File: src/rtl/pipe_exec_ctrl_pkg.sv
// Shared definitions for the pipeline execution controller: command codes,
// controller states and the byte width used by the dump stream.
package pipe_dbg_pkg;

  localparam int BYTE_W = 8;

  typedef enum logic [1:0] {
    CMD_NOP  = 2'b00,
    CMD_RUN  = 2'b01,
    CMD_STEP = 2'b10,
    CMD_DUMP = 2'b11
  } cmd_e;

  typedef enum logic [2:0] {
    S_IDLE      = 3'd0,
    S_RUN       = 3'd1,
    S_STEP      = 3'd2,
    S_HALTED    = 3'd3,
    S_DUMP_LOAD = 3'd4,
    S_DUMP_SEND = 3'd5
  } state_e;

endpackage

File: src/rtl/pipe_exec_ctrl_if.sv
// Debug-unit side bundle of the execution controller: command handshake,
// pipeline control/status, register-file debug port and the dump byte stream.
// master = debug unit / environment, slave = controller.
interface pipe_exec_ctrl_if #(
  parameter int DATA_W = 32,
  parameter int CNT_W  = 32
);

  logic                          i_cmd_valid;
  logic [1:0]                    i_cmd;
  logic                          o_cmd_ready;
  logic                          is_stop_pipe;
  logic                          o_pipe_enable;
  logic                          o_halted;
  logic [4:0]                    o_reg_rd_addr;
  logic [DATA_W-1:0]             i_reg_rd_data;
  logic [pipe_dbg_pkg::BYTE_W-1:0] o_dump_data;
  logic                          o_dump_valid;
  logic                          i_dump_ready;
  logic [CNT_W-1:0]              o_cycle_count;

  modport master (
    output i_cmd_valid, i_cmd, is_stop_pipe, i_reg_rd_data, i_dump_ready,
    input  o_cmd_ready, o_pipe_enable, o_halted, o_reg_rd_addr,
           o_dump_data, o_dump_valid, o_cycle_count
  );

  modport slave (
    input  i_cmd_valid, i_cmd, is_stop_pipe, i_reg_rd_data, i_dump_ready,
    output o_cmd_ready, o_pipe_enable, o_halted, o_reg_rd_addr,
           o_dump_data, o_dump_valid, o_cycle_count
  );

endinterface

File: src/rtl/pipe_exec_ctrl_word_byte_serializer.sv
// Word-to-byte serializer: latches a word on load and presents it LSB first
// as a valid/ready byte stream. The number of bytes to send is given at load
// time (up to WORD_W/8), so one instance can carry both register words and a
// narrower cycle count. done pulses combinationally with the last transfer.
module word_byte_serializer
  import pipe_dbg_pkg::*;
#(
  parameter  int WORD_W  = 32,
  localparam int N_BYTES = WORD_W / BYTE_W,
  localparam int NB_W    = $clog2(N_BYTES + 1)
) (
  input  logic              clk,
  input  logic              rst_n,
  input  logic              load,
  input  logic [WORD_W-1:0] word,
  input  logic [NB_W-1:0]   n_bytes,
  output logic [BYTE_W-1:0] byte_data,
  output logic              byte_valid,
  input  logic              byte_ready,
  output logic              done
);

  logic [WORD_W-1:0] shift;
  logic [NB_W-1:0]   remaining;
  logic              valid;
  logic              xfer;
  logic              last;

  assign xfer       = valid && byte_ready;
  assign last       = (remaining == NB_W'(1));
  assign done       = xfer && last;
  assign byte_data  = shift[BYTE_W-1:0];
  assign byte_valid = valid;

  // Shift register and remaining-byte down-counter; data only moves on a transfer.
  always_ff @(posedge clk or negedge rst_n) begin
    if (!rst_n) begin
      shift     <= '0;
      remaining <= '0;
      valid     <= 1'b0;
    end else if (load) begin
      shift     <= word;
      remaining <= n_bytes;
      valid     <= (n_bytes != '0);
    end else if (xfer) begin
      shift     <= shift >> BYTE_W;
      remaining <= remaining - NB_W'(1);
      if (last) valid <= 1'b0;
    end
  end

endmodule

File: src/rtl/pipe_exec_ctrl.sv
// Execution controller for the 5-stage pipeline, driven by the debug unit.
// Gates the pipeline enable for RUN/STEP, latches halt from write-back,
// counts enabled cycles and streams a register/cycle-count dump as bytes.
//
//  state       | meaning
//  ------------+--------------------------------------------------------
//  S_IDLE      | waiting for a command; stop flag ignored
//  S_RUN       | pipeline enabled every cycle until stop is seen
//  S_STEP      | pipeline enabled for exactly one cycle
//  S_HALTED    | program finished; only DUMP (or reset) has an effect
//  S_DUMP_LOAD | latch register[idx] (or the cycle count) into serializer
//  S_DUMP_SEND | bytes of the latched word going out
module pipe_exec_ctrl
  import pipe_dbg_pkg::*;
#(
  parameter int N_REGS = 32,
  parameter int DATA_W = 32,
  parameter int CNT_W  = 32
) (
  input  logic             i_clk,
  input  logic             i_reset,
  pipe_exec_ctrl_if.slave  bus
);

  localparam int IDX_W     = $clog2(N_REGS + 1);
  localparam int REG_BYTES = DATA_W / BYTE_W;
  localparam int CNT_BYTES = CNT_W / BYTE_W;
  localparam int NB_W      = $clog2(REG_BYTES + 1);
  localparam logic [IDX_W-1:0] CNT_IDX = IDX_W'(N_REGS);
  localparam logic [CNT_W-1:0] CNT_MAX = '1;

  state_e            state, state_next;
  logic              ret_halted, ret_halted_next;
  logic [IDX_W-1:0]  idx, idx_next;
  logic [CNT_W-1:0]  count;
  logic              pipe_enable;
  logic              halted;
  logic              cmd_ready;
  logic              accept;
  cmd_e              cmd;
  logic              ser_load;
  logic              ser_done;
  logic [DATA_W-1:0] ser_word;
  logic [NB_W-1:0]   ser_nbytes;

  assign cmd       = cmd_e'(bus.i_cmd);
  assign cmd_ready = (state == S_IDLE) || (state == S_HALTED);
  assign accept    = bus.i_cmd_valid && cmd_ready;

  // Slot CNT_IDX (one past the last register) carries the cycle count.
  assign ser_load   = (state == S_DUMP_LOAD);
  assign ser_word   = (idx == CNT_IDX) ? DATA_W'(count) : bus.i_reg_rd_data;
  assign ser_nbytes = (idx == CNT_IDX) ? NB_W'(CNT_BYTES) : NB_W'(REG_BYTES);

  // Next-state logic: command decode, halt detection and dump sequencing.
  always_comb begin
    state_next      = state;
    ret_halted_next = ret_halted;
    idx_next        = idx;
    case (state)
      S_IDLE: begin
        if (accept) begin
          case (cmd)
            CMD_RUN:  state_next = S_RUN;
            CMD_STEP: state_next = S_STEP;
            CMD_DUMP: begin
              state_next      = S_DUMP_LOAD;
              ret_halted_next = 1'b0;
              idx_next        = '0;
            end
            default: ;
          endcase
        end
      end
      S_RUN: begin
        if (bus.is_stop_pipe) state_next = S_HALTED;
      end
      S_STEP: begin
        state_next = bus.is_stop_pipe ? S_HALTED : S_IDLE;
      end
      S_HALTED: begin
        if (accept && cmd == CMD_DUMP) begin
          state_next      = S_DUMP_LOAD;
          ret_halted_next = 1'b1;
          idx_next        = '0;
        end
      end
      S_DUMP_LOAD: begin
        state_next = S_DUMP_SEND;
      end
      S_DUMP_SEND: begin
        if (ser_done) begin
          if (idx == CNT_IDX) begin
            state_next = ret_halted ? S_HALTED : S_IDLE;
          end else begin
            idx_next   = idx + IDX_W'(1);
            state_next = S_DUMP_LOAD;
          end
        end
      end
      default: state_next = S_IDLE;
    endcase
  end

  // State register plus registered enable/halt outputs decoded from next state.
  always_ff @(posedge i_clk or negedge i_reset) begin
    if (!i_reset) begin
      state       <= S_IDLE;
      ret_halted  <= 1'b0;
      idx         <= '0;
      pipe_enable <= 1'b0;
      halted      <= 1'b0;
    end else begin
      state       <= state_next;
      ret_halted  <= ret_halted_next;
      idx         <= idx_next;
      pipe_enable <= (state_next == S_RUN) || (state_next == S_STEP);
      if (state_next == S_HALTED) halted <= 1'b1;
    end
  end

  // Enabled-cycle counter; saturates instead of wrapping.
  always_ff @(posedge i_clk or negedge i_reset) begin
    if (!i_reset) begin
      count <= '0;
    end else if (pipe_enable && count != CNT_MAX) begin
      count <= count + CNT_W'(1);
    end
  end

  word_byte_serializer #(
    .WORD_W (DATA_W)
  ) u_ser (
    .clk        (i_clk),
    .rst_n      (i_reset),
    .load       (ser_load),
    .word       (ser_word),
    .n_bytes    (ser_nbytes),
    .byte_data  (bus.o_dump_data),
    .byte_valid (bus.o_dump_valid),
    .byte_ready (bus.i_dump_ready),
    .done       (ser_done)
  );

  assign bus.o_cmd_ready   = cmd_ready;
  assign bus.o_pipe_enable = pipe_enable;
  assign bus.o_halted      = halted;
  assign bus.o_reg_rd_addr = 5'(idx);
  assign bus.o_cycle_count = count;

endmodule

File: src/flat_wrapper.sv
// flat-port wrapper written by rule: the top's interface ports become plain ports
module pipe_exec_ctrl_flat import pipe_dbg_pkg::*;
#(
  parameter int N_REGS = 32,
  parameter int DATA_W = 32,
  parameter int CNT_W  = 32
)
  (i_clk, i_reset, bus_i_cmd_valid, bus_i_cmd, bus_is_stop_pipe, bus_i_reg_rd_data, bus_i_dump_ready, bus_o_cmd_ready, bus_o_pipe_enable, bus_o_halted, bus_o_reg_rd_addr, bus_o_dump_data, bus_o_dump_valid, bus_o_cycle_count);
  pipe_exec_ctrl_if #(.DATA_W(DATA_W), .CNT_W(CNT_W)) bus_i ();
  input  logic i_clk;
  input  logic i_reset;
  input wire logic [$bits(bus_i.i_cmd_valid)-1:0] bus_i_cmd_valid;
  input wire logic [$bits(bus_i.i_cmd)-1:0] bus_i_cmd;
  input wire logic [$bits(bus_i.is_stop_pipe)-1:0] bus_is_stop_pipe;
  input wire logic [$bits(bus_i.i_reg_rd_data)-1:0] bus_i_reg_rd_data;
  input wire logic [$bits(bus_i.i_dump_ready)-1:0] bus_i_dump_ready;
  output wire logic [$bits(bus_i.o_cmd_ready)-1:0] bus_o_cmd_ready;
  output wire logic [$bits(bus_i.o_pipe_enable)-1:0] bus_o_pipe_enable;
  output wire logic [$bits(bus_i.o_halted)-1:0] bus_o_halted;
  output wire logic [$bits(bus_i.o_reg_rd_addr)-1:0] bus_o_reg_rd_addr;
  output wire logic [$bits(bus_i.o_dump_data)-1:0] bus_o_dump_data;
  output wire logic [$bits(bus_i.o_dump_valid)-1:0] bus_o_dump_valid;
  output wire logic [$bits(bus_i.o_cycle_count)-1:0] bus_o_cycle_count;
  assign bus_i.i_cmd_valid = bus_i_cmd_valid;
  assign bus_i.i_cmd = bus_i_cmd;
  assign bus_i.is_stop_pipe = bus_is_stop_pipe;
  assign bus_i.i_reg_rd_data = bus_i_reg_rd_data;
  assign bus_i.i_dump_ready = bus_i_dump_ready;
  assign bus_o_cmd_ready = bus_i.o_cmd_ready;
  assign bus_o_pipe_enable = bus_i.o_pipe_enable;
  assign bus_o_halted = bus_i.o_halted;
  assign bus_o_reg_rd_addr = bus_i.o_reg_rd_addr;
  assign bus_o_dump_data = bus_i.o_dump_data;
  assign bus_o_dump_valid = bus_i.o_dump_valid;
  assign bus_o_cycle_count = bus_i.o_cycle_count;
  pipe_exec_ctrl #(.N_REGS(N_REGS), .DATA_W(DATA_W), .CNT_W(CNT_W)) u_core (.i_clk(i_clk), .i_reset(i_reset), .bus(bus_i));
endmodule
File: config.mk
export PLATFORM = ihp-sg13g2
export DESIGN_NAME = pipe_exec_ctrl_flat
export DESIGN_NICKNAME = d
export VERILOG_FILES = /design/src/rtl/pipe_exec_ctrl_pkg.sv /design/src/rtl/pipe_exec_ctrl_if.sv /design/src/rtl/pipe_exec_ctrl_word_byte_serializer.sv /design/src/rtl/pipe_exec_ctrl.sv /design/src/flat_wrapper.sv
export SDC_FILE = /design/constraint.sdc
export NUM_CORES = 1
export LEC_CHECK = 0
export BUFFER_PORTS_ARGS = -buffer_cell sg13g2_buf_2
export CORE_MARGIN = 35
export CORE_UTILIZATION = 35
export DETAILED_ROUTE_END_ITERATION = 8
export HOLD_SLACK_MARGIN = 0.15
export PLACE_DENSITY = 0.64
export SKIP_CTS_REPAIR_TIMING = 1
export SLEW_MARGIN = 20
export SYNTH_ARGS = -nofsm -noshare
export SYNTH_HDL_FRONTEND = slang
export SYNTH_SLANG_ARGS = --single-unit
File: constraint.sdc
create_clock -name i_clk -period 1.45 [get_ports i_clk]
set_input_delay 0.0725 -clock i_clk [delete_from_list [all_inputs] [get_ports i_clk]]
set_output_delay 0.0725 -clock i_clk [all_outputs]
set_load 0.005 [all_outputs]
After elaboration in Yosys (flattened, before gate mapping). Cells that the tools add are included.

Logic and storage cells: 73. Output and inout bits: 49. Bits in registers: 80. Bits of input ports: 39.

$add $sub $neg: 3. Equal/unequal tests: 19. Reduce and logical (&&, ||, !) cells: 15. Multiplexer cells: 27.

Operator list (number): 32-bit 2-to-1 mux (3); 32-bit by 1-bit adder with 32-bit output (second input constant) (1); 32-bit != test (second input constant) (1); 6-bit 2-to-1 mux (5); 3-bit 2-to-1 mux (7); 3-bit case mux with 6 select lines (1); 6-bit case mux with 3 select lines (1); 3-bit by 2-bit equality test with 1-bit output (second input constant) (4); 3-bit by 1-bit equality test with 1-bit output (second input constant) (3); 3-bit case mux with 3 select lines (1); 6-bit by 1-bit adder with 6-bit output (second input constant) (1); 3-bit equality test (second input constant) (2); 6-bit equality test (second input constant) (1); 1-bit 2-to-1 mux (6); 2-bit != test (second input constant) (3); 6-bit AND reduction (1); 2-bit nonzero test (3); 1-bit logical AND (5); 2-bit equality test (second input constant) (2); 2-bit 2-to-1 mux (2); 2-bit by 1-bit != test with 1-bit output (second input constant) (2); 4-bit AND reduction (1); 3-bit zero test (1); 3-bit nonzero test (1); 5 further kinds (6).

Depth between registers and ports, before layout.
Depth after elaboration: 8. Gate-level depth with buffers: 7.

By module. Synthesis repeated with hierarchy kept, for this count alone.

Cell total of the unflattened synthesis: 406. Area, all modules: 7869.1 um^2.

By module, submodules not included: pipe_exec_ctrl (seq. area each 2155.5 um^2, area each 4603.1 um^2, cells each 262, times used 1); word_byte_serializer (seq. area each 1763.6 um^2, area each 3265.9 um^2, cells each 144, times used 1).

Worst setup path before layout. OpenSTA, ideal clock, no wires.

Path type: register to register. Start: reg u_core.count[18], in the netlist u_core.bus.o_cycle_count[18]. End: reg u_core.count[30], in the netlist u_core.bus.o_cycle_count[30]. Buffers on the path: 0. Arrival time: 1.120 ns. Data required time: 1.328 ns. Cell stages (with the launch flop): 6. Setup slack: 0.208 ns. Cell sequence: dfrbpq_1 > and2_2 > nand4_1 > nor4_2 > and4_1 > mux2_1.

Cells in the longest elaborated chain, start to end: 2. Elaborated cells between the ends (all ways): 3.

RTL lines: start: declaration (RTL line pipe_exec_ctrl.sv:35) `logic [CNT_W-1:0] count;`; start signal: assignment (RTL line pipe_exec_ctrl.sv:127) `count <= count + CNT_W'(1);`; parallel branches: the longest is 2 deep, another holds 32-bit by 1-bit adder with 32-bit output.

Parallel ways; which one is timed is not known. A chain may end at the register's enable or synchronous reset.

Worst setup path in the final report.
Start: reg u_core.count[18], in the netlist u_core.bus.o_cycle_count[18]. End: reg u_core.count[29], in the netlist u_core.bus.o_cycle_count[29].

Same word-level chain as after synthesis.

==> summary.md <==
| Metric | Value |
|---|---|
| Core Region | 21200 um2 |
| Fin util | 47.3% |
| Gr usage total | 4.82% |
| Ys flop type | dfrbpq_1 |
| Top delay family on crit path | simple AND/OR/NAND/NOR gates |
| FF+latch area | 3920 um2 |
| DR WL Metal3 | 8370 um |
| Failing checks | max-fanout violations |
| Crit path kind | reg2reg |
| Pleak | 778 nW |
| Global-route wire length before repair | 25800 um |
| GRT overflow | 0 |
| Area grow syn2layout | 30.7% |
| CTS tree | done |
| Buffers on Ports | 87 |
| Nets | 621 |
| R2R Setup Slk | 70 ps |
| Post-Syn Instances | 404 |
| Sequential power share | 53.6% |
| Root Buffer | buf_8 |
| Clock Latency Late Sink | 300 ps |
| Antenna violations before repair | 0 |
| Hold Crit Class | in2reg |
| Width of the die | 218 um |
| GP Congestion | 0.529 |
| # setup viols final | 0 |
| Routed wire length | 17900 um |
| Fin crit share | 95.0% |
| Initial Utilization | 36.2% |
| Req. time, crit path | 1620 ps |
| P_sw | 0.000812 W |
| Worst path cell trace | and2_2 > nand4_1 > nor4_2 > buf_2 > buf_1 > nand4_1 > xnor2_1 |
| Gate power share | 3.7% |
| Row cnt | 38 |
| CTS Buf Count | 17 |
| Total number of vias | 3460 |
| Vias/cell | 5.97 |
| Multi-input logic area | 3450 um2 |
| Internal power | 0.00475 W |
| Number of well taps | 0 |
| CP endpoint kind | flip-flop |
| Metal2 wire length | 9140 um |
| Leading area contributor after synthesis | dfrbpq_1 |
| Cell area after synthesis | 7680 um2 |
| Wire per inst | 30.8 um |
| Max_cap viols | 0 |
| Area of the die | 47600 um2 |
| Critical Path AT | 1550 ps |
| Fin. max-slew vios | 0 |
| Peak VDD IR | 0.00908 V |
| Synth Net Count | 443 |
| Period minus WS final | 1380 ps |
| Tightest Pin Transition | 299 ps |
| Hpwl dp | 14100 um |
| Pwr Density | 554 nW/um2 |
| Post-synthesis register bit count | 80 |
| Status | complete, but fails checks |
| Crit path top cell by count | nand4_1 |
| Metal4 wire length | 339 um |
| Critical Path Max Stage Delay | 220 ps |
| Syn_area_per_cell | 19.0 um2 |
| Yosys Warn Count | 1 |
| Number of global-route vias before repair | 3571 |
| Post-synth top area share | 51.0% |
| Sw Share | 14.6% |
| Htree depth | 4 |
| DRC violation count after routing | 0 |
| Worst Path Max Fanout | 5 |
| # fillers | 1209 |
| DR iter-0 viols | 160 |
| Setup Total Neg Slack | 0 ps |
| Ant. Diodes | 0 |
| Clk buf depth | 2 |
| Hold WS | 147 ps |
| Critical-path top delay cell | dfrbpq_1 |
| Initial DRT Pass Iterations | 4 |
| Fmax | 0.726 GHz |
| Post-Route Skew | 5.63 ps |
| Clock sinks | 80 |
| Clock share of power | 42.7% |
| Share of cells above drive strength 1 | 21.2% |
| Final ANT Viol Nets | 0 |
| Crit path launch type | flip-flop |
| Final Hold Fails | 0 |
| Reg clk slew, reported paths | 30 ps |
| Die Y | 218 um |
| Slew HR | 88.1% |
| Number of distinct library cells after synthesis | 36 |
| Max-fanout violation count | 1 |
| Buffers and inverters on the worst path | 2 |
| Sequential area share after synthesis | 51.0% |
| Largest net degree at the start of global routing | 17 |
| Top sig layer | Metal4 |
| Area contributors post-synth | dfrbpq_1 51%, mux2_1 18%, a21oi_1 3.5% |
| I/O pin count | 88 |
==> synth_stat cells, types with 9 or more instances <==
master    instances
xnor2_1          12
a21oi_1          30
nor2_1           23
nand2_1          32
nand4_1           9
and2_1           13
buf_1            19
dfrbpq_1         80
o21ai_1          19
mux2_1           76
nand2b_1         10
nand3_1           9
==> worst min-delay path, stage by stage <==
cell     delay (ps)
buf_2            60
nand2_1          80
nor4_2           80
nand2_1          60
o21ai_1          50
==> state kept, by name (all words and copies together) (netlist names) <==
name and count:
u_core.u_ser.shift 32, u_core.bus.o_pipe_enable 1, u_core.u_ser.byte_valid 1, u_core.bus.o_cycle_count 32
u_core.ret_halted 1, u_core.state 3, u_core.u_ser.remaining 3, u_core.idx 6
u_core.bus.o_halted 1
==> power groups by stage <==
stage / logic (W) / clock network, W / registers, W
6_report: 0.000206 / 0.00238 / 0.00299
5_1_grt: 0.000223 / 0.00250 / 0.00298
4_1_cts: 0.000149 / 0.00241 / 0.00299
3_5_place_dp: 0.000149 / 0 / 0.00301
3_3_place_gp: 0.000146 / 0 / 0.00301
2_1_floorplan: 0.0000573 / 0 / 0.00301
==> logic make-up (layout without fill, tap and decap cells) <==
kind of cell	after synthesis	in the layout	synth area share (%)
buf+inv	37	213	4.13
compound gates	53	53	6.47
flops	80	80	51.0
mux	76	76	17.9
simple gates	138	138	16.7
xor+xnor	20	20	3.78
==> layout make-up <==
type	count	share of cell area (%)
Inverter	7	0.379
Sequential cell	80	39.0
Clock buffer	17	7.46
Multi-Input combinational cell	287	34.3
Timing Repair Buffer	189	18.8
==> path summary, 6_finish.rpt <==
kind,start,to,cells after the start
min in group asynchronous,i_reset,u_core.u_ser.byte_valid,2
min,bus_i_dump_ready,u_core.idx[0],5
max,u_core.bus.o_cycle_count[18],u_core.bus.o_cycle_count[29],7
min reg2reg,u_core.u_ser.shift[30],u_core.u_ser.shift[30],2
max reg2reg,u_core.bus.o_cycle_count[18],u_core.bus.o_cycle_count[29],7
max in group asynchronous,i_reset,u_core.u_ser.shift[7],3
==> through the flow <==
| stage | cell area [um2] | instances | power (W) | worst slack [ps] |
|---|---|---|---|---|
| after floorplan | 7680 | 404 | 0.00307 | 208 |
| after global placement | 8680 | 525 | 0.00316 | 151 |
| after detailed placement | 8680 | 525 | 0.00316 | 123 |
| after CTS | 9430 | 542 | 0.00554 | 60.7 |
| after global routing | 10000 | 580 | 0.00570 | -13.3 |
| final | 10000 | 580 | 0.00557 | 72.0 |
==> metal layers <==
layer / GRT usage (%) / vias to the layer above
Metal5: 0 / -
Metal4: 0 / 0
Metal3: 8.43 / 46
Metal2: 11.1 / 1581
Metal1: - / 1833
==> cells in the final DEF, fill, tap and decap left out, types with 9 or more instances in the layout <==
cell type      instances
buf_16                16
mux2_1                76
nand2b_1              10
dfrbpq_1              80
nand2_1               32
nand3_1                9
o21ai_1               19
a21oi_1               30
nor2_1                23
buf_1                 55
and2_1                13
buf_2                 96
dlygate4sd3_1         37
xnor2_1               12
nand4_1                9
(Power assumes the default switching activity.)
